### src/rtl/div_share_ctrl.sv
// div_share_ctrl: round-robin sequencer sharing one combinational divider between two requesters.
// Optional DIV_ZERO_BYPASS_EN: zero divisors skip the divider and return 8'hFF with rsp_dz set.
module div_share_ctrl #(
    parameter int WIDTH = 8,
    parameter int LAT   = 2
) (
    input  logic             clk,
    input  logic             rst,
    input  logic             req0_valid,
    output logic             req0_ready,
    input  logic [WIDTH-1:0] req0_a,
    input  logic [WIDTH-1:0] req0_b,
    input  logic             req1_valid,
    output logic             req1_ready,
    input  logic [WIDTH-1:0] req1_a,
    input  logic [WIDTH-1:0] req1_b,
    output logic [WIDTH-1:0] div_a,
    output logic [WIDTH-1:0] div_b,
    input  logic [WIDTH-1:0] div_c,
    output logic             rsp_valid,
    input  logic             rsp_ready,
    output logic             rsp_id,
    output logic [WIDTH-1:0] rsp_q,
`ifdef DIV_ZERO_BYPASS_EN
    output logic             rsp_dz,
`endif
    output logic             busy
);
    localparam int CW = (LAT > 1) ? $clog2(LAT) : 1;
    typedef enum logic [1:0] {IDLE, EXEC, RESP} state_t;
    state_t           r_state, w_next;
    logic [WIDTH-1:0] r_a, r_b, r_q, w_a, w_b;
    logic [CW-1:0]    r_cnt;
    logic             r_id, r_last, w_gnt, w_acc, w_zero;
`ifdef DIV_ZERO_BYPASS_EN
    logic             r_dz;
    assign rsp_dz = r_dz;
`endif
    always_comb begin
        w_gnt = (req0_valid && req1_valid) ? ~r_last : req1_valid;
        w_acc = (r_state == IDLE) && !rst && (req0_valid || req1_valid);
        w_a = w_gnt ? req1_a : req0_a;
        w_b = w_gnt ? req1_b : req0_b;
`ifdef DIV_ZERO_BYPASS_EN
        w_zero = (w_b == '0);
`else
        w_zero = 1'b0;
`endif
        w_next = r_state;
        if (w_acc)
            w_next = w_zero ? RESP : EXEC;
        else if (r_state == EXEC && r_cnt == '0)
            w_next = RESP;
        else if (r_state == RESP && rsp_ready)
            w_next = IDLE;
    end
    assign req0_ready = w_acc && !w_gnt;
    assign req1_ready = w_acc && w_gnt;
    assign div_a      = r_a;
    assign div_b      = r_b;
    assign rsp_valid  = (r_state == RESP);
    assign rsp_id     = r_id;
    assign rsp_q      = r_q;
    assign busy       = (r_state != IDLE);
    always_ff @(posedge clk) begin
        if (rst) begin
            r_state <= IDLE;
            r_a     <= '0;
            r_b     <= '0;
            r_q     <= '0;
            r_id    <= 1'b0;
            r_last  <= 1'b1;
            r_cnt   <= '0;
`ifdef DIV_ZERO_BYPASS_EN
            r_dz    <= 1'b0;
`endif
        end else begin
            r_state <= w_next;
            if (w_acc) begin
                r_a    <= w_a;
                r_b    <= w_b;
                r_id   <= w_gnt;
                r_last <= w_gnt;
                r_cnt  <= CW'(LAT - 1);
            end else if (r_state == EXEC) begin
                r_cnt <= r_cnt - 1'b1;
            end
            // bypassed zero divisors never visit EXEC, so the all-ones quotient is loaded at accept
            if (w_acc && w_zero)
                r_q <= '1;
            else if (r_state == EXEC && r_cnt == '0)
                r_q <= div_c;
`ifdef DIV_ZERO_BYPASS_EN
            if (w_acc)
                r_dz <= w_zero;
`endif
        end
    end
endmodule

### config.mk
export PLATFORM = ihp-sg13g2
export DESIGN_NAME = div_share_ctrl
export DESIGN_NICKNAME = d
export VERILOG_FILES = /design/src/rtl/div_share_ctrl.sv
export SDC_FILE = /design/constraint.sdc
export NUM_CORES = 1
export LEC_CHECK = 0
export ABC_AREA = 1
export BUFFER_PORTS_ARGS = -buffer_cell sg13g2_buf_2
export CORE_ASPECT_RATIO = 1.4
export CORE_MARGIN = 20
export CORE_UTILIZATION = 45
export DETAILED_ROUTE_END_ITERATION = 6
export MAX_ROUTING_LAYER = Metal4
export PLACE_DENSITY = 0.75
export SYNTH_ARGS = -nofsm -noshare
export SYNTH_HDL_FRONTEND = slang
export SYNTH_SLANG_ARGS = --single-unit
### constraint.sdc
create_clock -name clk -period 1.9 [get_ports clk]
set_input_delay 0.095 -clock clk [delete_from_list [all_inputs] [get_ports clk]]
set_output_delay 0.095 -clock clk [all_outputs]
set_load 0.01 [all_outputs]
==> metrics.txt, run 1 <==
RSZ-0062 raised after global routing false; cts-stage hold buffer count 0; status complete, no violations; Worst-Skew Late Latency 0.22 ns; CP Data Arrival Time 1.14 ns; synthesized instance count 185; die area 0.0144 mm2; Critical Path RT 1.80 ns; endpoints failing setup 0; dpl hpwl 5.09 mm; most common cell after layout, fill and taps aside buf_2; share of power burned in registers 0.627; Fillers 364; worst hold path type primary input to register; Min Hold Slack 0.0384 ns; Row Count 24; Peak VDD IR 0.00244 V; ant diodes 0; Non-Filler Instances 301; #FFs+latches synth 29; chip height 134 um; crit path max fanout 8; RePlAce Congestion 0.678; crit path from r_state[1]; max_slew headroom 0.903; Bufs on Longest Clock Path 2; Slew Limit Fails 0; P_leak 152 nW; setup bufs post-CTS 0; share of cells above drive strength 1 0.359; Routed Wire Length 6.14 mm; DRT antenna net count 0; Max Clk Rate 812 MHz; pins over their fanout limit 0; via count 1435; Power Density 384 mW/mm2; critical path startpoint category register; Critical R2R Capture div_a[0]; final net count 345; Clock Skew 0.00304 ns; post-cts resize count 0; combinational power share 0.151; vias in the first global route 1460; synthesized area 0.00285 mm2; TNS Setup 0 ns; Starting Density 0.472; CTS Sinks 29; P_sw 0.288 mW; commonest cells after routing, fill and taps aside buf_2 (73), nand2_1 (48), dfrbpq_1 (29), tiehi (29), inv_1 (20); hold depth 2; Synth Flop Type dfrbpq_1; number of I/O port buffers 73; synth warn 1; CTS tree done; tap cell count 0; clk slew on worst S/H paths 0.03 ns; gr usage total 0.0875; root buffer cell buf_4; first-pass GRT wire length 9.39 mm; register area share after synthesis 0.498; Clock Power Share 0.222; Worst R2R Path Depth 6; drt drc 0; top-level port count 74; Final min period 1.23 ns; grt ovf 0; DR vias/cell 4.77; Die Wd 107 um; final hold violation count 0; worst reg-to-reg setup slack 0.75 ns; internal power 1.17 mW; power after layout 1.46 mW; CP Capture Point req0_ready; DRT iter0 DRCs 52; Max H-tree Level 3; post-synthesis average cell area 15.4 um2; max_cap viols 0; CTS Buf Count 9; Area Overhead vs Synth 33.1%; initial antenna violation count 0; largest net degree at the start of global routing 9; placed insts 289; Core Area 0.00605 mm2; worst-margin pin slew 0.244 ns; Synth cell types 20; Critical R2R Launch r_state[1]; Worst setup EP type output pin; Final Cycle Share 0.649; Switching Share 0.198; drt pass-1 iters 4; Avg WL per Cell 20.4 um; crit path kind register to output pin
## cells in the mapped netlist, types with 3 or more instances
| cell type | number | share of area |
|---|---|---|
| a21oi_1 | 15 | 0.048 |
| a21oi_2 | 9 | 0.046 |
| buf_4 | 3 | 0.015 |
| buf_8 | 4 | 0.033 |
| dfrbpq_1 | 29 | 0.50 |
| inv_1 | 17 | 0.032 |
| nand2_1 | 48 | 0.12 |
| nand2_2 | 12 | 0.046 |
| nand2b_1 | 4 | 0.013 |
| nand3_1 | 14 | 0.045 |
| nor2_2 | 3 | 0.011 |
| o21ai_1 | 16 | 0.051 |
## stage by stage
stage               setup WS [ns]   util  area [um2]
floorplan                    1.11      -        3060
global placement            0.807  0.603        3650
detailed placement          0.784  0.603        3650
CTS                         0.656  0.627        3800
global route                0.582  0.627        3800
finish                      0.668  0.627        3800
## critical path, cell delays in order, from the launching register on
cell	delay, ns
dfrbpq_1	0.21
nor2_2	0.11
nand3_1	0.18
buf_1	0.19
nor2_1	0.11
buf_2	0.12
## per-layer routing
layer	routed length (um)	part of all wire	global-route usage
Metal2	3470	0.57	0.171
Metal3	2550	0.42	0.0902
Metal4	120	0.020	0
Metal5	0	0	-
## sequential cells by signal, summed over array words and instances, names as in the netlist
name     flops
div_a        8
div_b        8
r_cnt        1
r_last       1
r_state      2
rsp_id       1
rsp_q        8
## how the worst min path moves through the flow
stage               startpoint          to  slack [ns]
finish               rsp_ready  r_state[1]        0.04
floorplan            rsp_ready  r_state[1]        0.18
global route         rsp_ready  r_state[1]        0.02
detailed placement   rsp_ready  r_state[1]        0.26
CTS                  rsp_ready  r_state[1]        0.03
global placement     rsp_ready  r_state[1]        0.26
## layout make-up
type / count / area (um2) / area share
clock inverters: 3 / 16.3 / 0.00430
inverters: 18 / 111 / 0.0291
multi-input cells: 126 / 1140 / 0.301
repair buffers: 87 / 764 / 0.201
flip-flops and latches: 29 / 1420 / 0.374
clock buffers: 9 / 131 / 0.0344
tie cells: 29 / 210 / 0.0554
## logic make-up after synthesis
logic type                Yosys count  share of synthesized area
other                               1                    0.00254
xor gates and xnor gates            1                    0.00509
AOI/OAI and AO/OA                  41                      0.149
DFF                                29                      0.498
and+or+nand+nor                    84                      0.247
buffers and inverters              29                     0.0985
## power groups by stage
stage | registers (mW) | clock network [mW] | logic, mW
finish | 0.914 | 0.323 | 0.220
global route | 0.918 | 0.359 | 0.246
CTS | 0.914 | 0.333 | 0.223
detailed placement | 0.923 | 0 | 0.222
floorplan | 0.930 | 0 | 0.132
global placement | 0.922 | 0 | 0.219
No activity file was read; power rests on OpenSTA's default activity.
==> run 2: changes to the inputs <==
clock period = 1.2 ns   (was 1.9 ns; I/O delays follow)
==> run 2 against run 1 <==
  * Clock-buffer cell count did not move
  * Global-route usage rose by 0.40 points
  * Critical path type unchanged
  * Largest power group unchanged
  * Utilization rose by 0.78 points
  * Critical endpoint unchanged
==> metrics.txt, run 2 (synthesized netlist as in run 1, its figures left out) <==
final hold violation count 0; DR vias/cell 4.71; combinational power share 0.155; Die Wd 107 um; max_cap viols 0; vias in the first global route 1505; Max H-tree Level 3; drt pass-1 iters 4; Worst-Skew Late Latency 0.21 ns; Row Count 24; ant diodes 0; Switching Share 0.198; CTS Buf Count 9; Area Overhead vs Synth 34.7%; top-level port count 74; fin area 0.00384 mm2; crit path kind register to output pin; P_sw 0.459 mW; Util after Layout 0.635; Fillers 342; worst-margin pin slew 0.240 ns; worst hold path type primary input to register; number of I/O port buffers 73; RSZ-0062 raised after global routing false; largest net degree at the start of global routing 9; TNS Setup 0 ns; Bufs on Longest Clock Path 2; tap cell count 0; drt drc 0; Power Density 603 mW/mm2; root buffer cell buf_4; CTS tree done; commonest cells after routing, fill and taps aside buf_2 (76), nand2_1 (47), dfrbpq_1 (29), tiehi (29), inv_1 (20); status complete, no violations; dpl hpwl 5.40 mm; die area 0.0144 mm2; DRT antenna net count 0; Setup WS pre-CTS 0.180 ns; Critical Path RT 1.14 ns; endpoints failing setup 0; Clock Skew 0.00472 ns; final net count 349; CTS Sinks 29; initial antenna violation count 0; P_leak 155 nW; critical path startpoint category register; max_slew headroom 0.904; Clock Power Share 0.221; first-pass GRT wire length 9.64 mm; Max Clk Rate 945 MHz; Slew Limit Fails 0; Routed Wire Length 6.34 mm; chip height 134 um; pins over their fanout limit 0; via count 1437; Core Area 0.00605 mm2; CP Data Arrival Time 1.00 ns; grt ovf 0; Final Cycle Share 0.882; RePlAce Congestion 0.668; setup slack after layout 0.142 ns; Worst setup EP type output pin; placed cell areas 0.00365 mm2; Peak VDD IR 0.00526 V; crit path max fanout 8; internal power 1.86 mW; share of power burned in registers 0.625; most common cell after layout, fill and taps aside buf_2; DRT iter0 DRCs 97; Final min period 1.06 ns; share of cells above drive strength 1 0.367; Avg WL per Cell 20.8 um; Starting Density 0.472; clk slew on worst S/H paths 0.04 ns; gr usage total 0.0914
[run 2: cell count changes in the layout (fill, tap and decap cells not counted)]
cell and delta:
nand2_2 +1, dlygate4sd3_1 +1, buf_2 +3, nand2_1 -1
[run 2: final timing paths]
| check | from | slack, ns | end | depth (start not counted) |
|---|---|---|---|---|
| max | r_last | 0.14 | req0_ready | 6 |
| min | rst | 0.05 | div_a[6] | 2 |
| max reg2reg | r_state[0] | 0.22 | rsp_q[0] | 6 |
| min reg2reg | rsp_q[7] | 0.28 | rsp_q[7] | 2 |
[run 2: through the flow]
| stage | total power [mW] | cells | hold slack, ns |
|---|---|---|---|
| 2_1_floorplan | 1.68 | 213 | 0.147 |
| 3_3_place_gp | 1.81 | 289 | 0.221 |
| 3_5_place_dp | 1.82 | 289 | 0.222 |
| 4_1_cts | 2.34 | 302 | 0.0450 |
| 5_1_grt | 2.42 | 305 | 0.0404 |
| 6_report | 2.32 | 305 | 0.0497 |
[run 2: repair_timing]
action | 4_1_cts | 5_1_grt
hold buffers | 1 | 0
setup buffers | 0 | 3
resized for setup | 1 | 2
endpoints found under the hold margin | 1 | 0
pin swaps | 0 | 2
setup endpoints to repair | 1 | 2
[run 2: layout make-up]
cell class	instances	area, um2	share of cell area
Clock buffer	9	131	0.0340
Clock inverter	3	16.3	0.00425
Inverter	18	111	0.0288
Multi-Input combinational cell	126	1150	0.299
Sequential cell	29	1420	0.370
Tie cell	29	210	0.0547
Timing Repair Buffer	91	807	0.210
[run 2: critical path, stage by stage (launching register included)]
cell      delay, ns
dfrbpq_1       0.21
nand2_2        0.11
nand2_2        0.08
buf_2          0.13
inv_1          0.06
nor2_1         0.08
buf_2          0.11
[run 2: per-layer routing]
layer   routed length (um)  global-route usage
Metal5                   0                   -
Metal3                2550              0.0980
Metal4                 154                   0
Metal2                3640               0.174
[run 2: power by group through the flow]
stage / logic (mW) / clock network (mW) / registers [mW]
4_1_cts: 0.359 / 0.530 / 1.45
5_1_grt: 0.404 / 0.566 / 1.45
2_1_floorplan: 0.209 / 0 / 1.47
3_5_place_dp: 0.355 / 0 / 1.46
3_3_place_gp: 0.349 / 0 / 1.46
6_report: 0.358 / 0.512 / 1.45
==> run 3: changes to the inputs <==
CORE_UTILIZATION = 49   (was 45)
PLACE_DENSITY = 0.88   (was 0.75)
==> run 3 against run 2 <==
  * Sequential power about the same
  * Hold slack improved by 0.011 ns
  * Cell count rose by 1.6%
  * Power rose by 0.64%
  * Setup slack got worse by 0.030 ns
  * Non-clock buffer count increased by 5
  * Critical endpoint unchanged
  * Critical path depth shrank 1
  * Design area is 0.99% higher
  * Sequential share of layout area fell by 0.36 points
  * First-iteration DRC count fell by 29%
  * Routed wire length grew 4.4%
==> metrics.txt, run 3 (synthesized netlist as in run 1, its figures left out) <==
clk slew on worst S/H paths 0.04 ns; pins over their fanout limit 0; number of I/O port buffers 73; Min Hold Slack 0.0607 ns; Fillers 312; Core Area 0.00559 mm2; grt ovf 0; ant diodes 0; TNS Setup 0 ns; crit path buf inv count 2; first-pass GRT wire length 10.1 mm; Worst R2R Path Depth 7; Critical R2R Launch r_state[1]; via count 1498; Clock Skew 0.00295 ns; Row Count 23; Worst path max stage delay 0.21 ns; final net count 354; max_cap viols 0; commonest cells after routing, fill and taps aside buf_2 (75), nand2_1 (48), dfrbpq_1 (29), tiehi (29), inv_1 (20); crit path max fanout 7; Peak VDD IR 0.00705 V; largest net degree at the start of global routing 9; DRT antenna net count 0; drt drc 0; most common cell after layout, fill and taps aside buf_2; max_slew headroom 0.932; Avg WL per Cell 21.4 um; worst reg-to-reg setup slack 0.14 ns; P_leak 124 nW; CTS Buf Count 9; Worst setup EP type output pin; status complete, no violations; Worst-Skew Late Latency 0.21 ns; Final min period 1.09 ns; Crit path depth 5; CTS Sinks 29; share of cells above drive strength 1 0.358; crit path from r_state[1]; CP Capture Point req0_ready; CP dominant cell by count buf_2; DRT iter0 DRCs 69; Final Cycle Share 0.907; die area 0.0136 mm2; Die Wd 105 um; gr usage total 0.0972; Critical R2R Capture div_a[4]; chip height 130 um; Largest delay share family, worst path simple AND/OR/NAND/NOR gates; Reg area 0.00142 mm2; worst-margin pin slew 0.171 ns; Starting Density 0.510; root buffer cell buf_4; Critical Path RT 1.14 ns; multi-input logic area 0.00114 mm2; top-level port count 74; crit path kind register to output pin; final hold violation count 0; endpoints failing setup 0; tap cell count 0; worst hold path type primary input to register; Slew Limit Fails 0; fin area 0.00388 mm2; setup slack after layout 0.112 ns; CTS tree done; placed cell areas 0.00367 mm2; Max H-tree Level 3; critical path startpoint category register; DR vias/cell 4.83; drt pass-1 iters 4; initial antenna violation count 0; critical path's slowest cell dfrbpq_1; dpl hpwl 5.53 mm; vias in the first global route 1517; Setup WS pre-CTS 0.171 ns; RSZ-0062 raised after global routing false; Power Density 601 mW/mm2; CP Data Arrival Time 1.03 ns; RePlAce Congestion 0.693; Area Overhead vs Synth 36.0%; crit-path cells nor2_2 > nand3_1 > buf_2 > nor2_1 > buf_2; Max Clk Rate 919 MHz; Bufs on Longest Clock Path 2; Routed Wire Length 6.62 mm
## run 3: what timing repair did
item / CTS / global route
endpoints found under the setup margin: 0 / 2
setup buffers: 0 / 6
resized for setup: 0 / 3
hold buffers: 0 / 1
endpoints found under the hold margin: 0 / 1
## run 3: per-stage QoR
step / utilization / instances / power, mW
after floorplan: - / 213 / 1.68
after global placement: 0.656 / 291 / 1.81
after detailed placement: 0.656 / 291 / 1.82
after CTS: 0.682 / 303 / 2.34
after global routing: 0.694 / 310 / 2.43
final: 0.694 / 310 / 2.33
## run 3: cell type report
| class | count | share of cell area |
|---|---|---|
| inverters | 18 | 0.0285 |
| multi-input cells | 126 | 0.295 |
| clock inverters | 3 | 0.00421 |
| tie cells | 29 | 0.0542 |
| clock buffers | 9 | 0.0336 |
| repair buffers | 96 | 0.219 |
| flip-flops and latches | 29 | 0.366 |
## run 3: report_power, final
part | switching (mW) | internal [mW]
Combinational | 0.207 | 0.164
Sequential | 0.0307 | 1.42
Clock | 0.231 | 0.281
Total | 0.468 | 1.86
## run 3: worst min path at each step
stage / start / slack [ns] / depth (start not counted) / endpoint
2_1_floorplan: rsp_ready / 0.15 / 1 / r_state[1]
3_3_place_gp: rsp_ready / 0.22 / 2 / r_state[1]
3_5_place_dp: rsp_ready / 0.23 / 2 / r_state[1]
4_1_cts: rsp_ready / 0.003 / 2 / r_state[1]
5_1_grt: div_c[7] / 0.05 / 3 / rsp_q[7]
6_report: div_c[6] / 0.06 / 3 / rsp_q[6]
## run 3: worst register-to-register path: cells and delay by family, from the launching register on
family | cells | stage delay [ns]
simple gates | 4 | 0.37
buf+inv | 2 | 0.30
flops | 1 | 0.21
compound gates | 1 | 0.06
## run 3: routing by layer
layer   vias up  GRT usage  share of wire  routed length [um]
Metal1      833          -              -                   -
Metal2      631      0.193           0.56                3730
Metal3       34     0.0982           0.40                2620
Metal4        0          0          0.041                 269
Metal5        -          -              0                   0
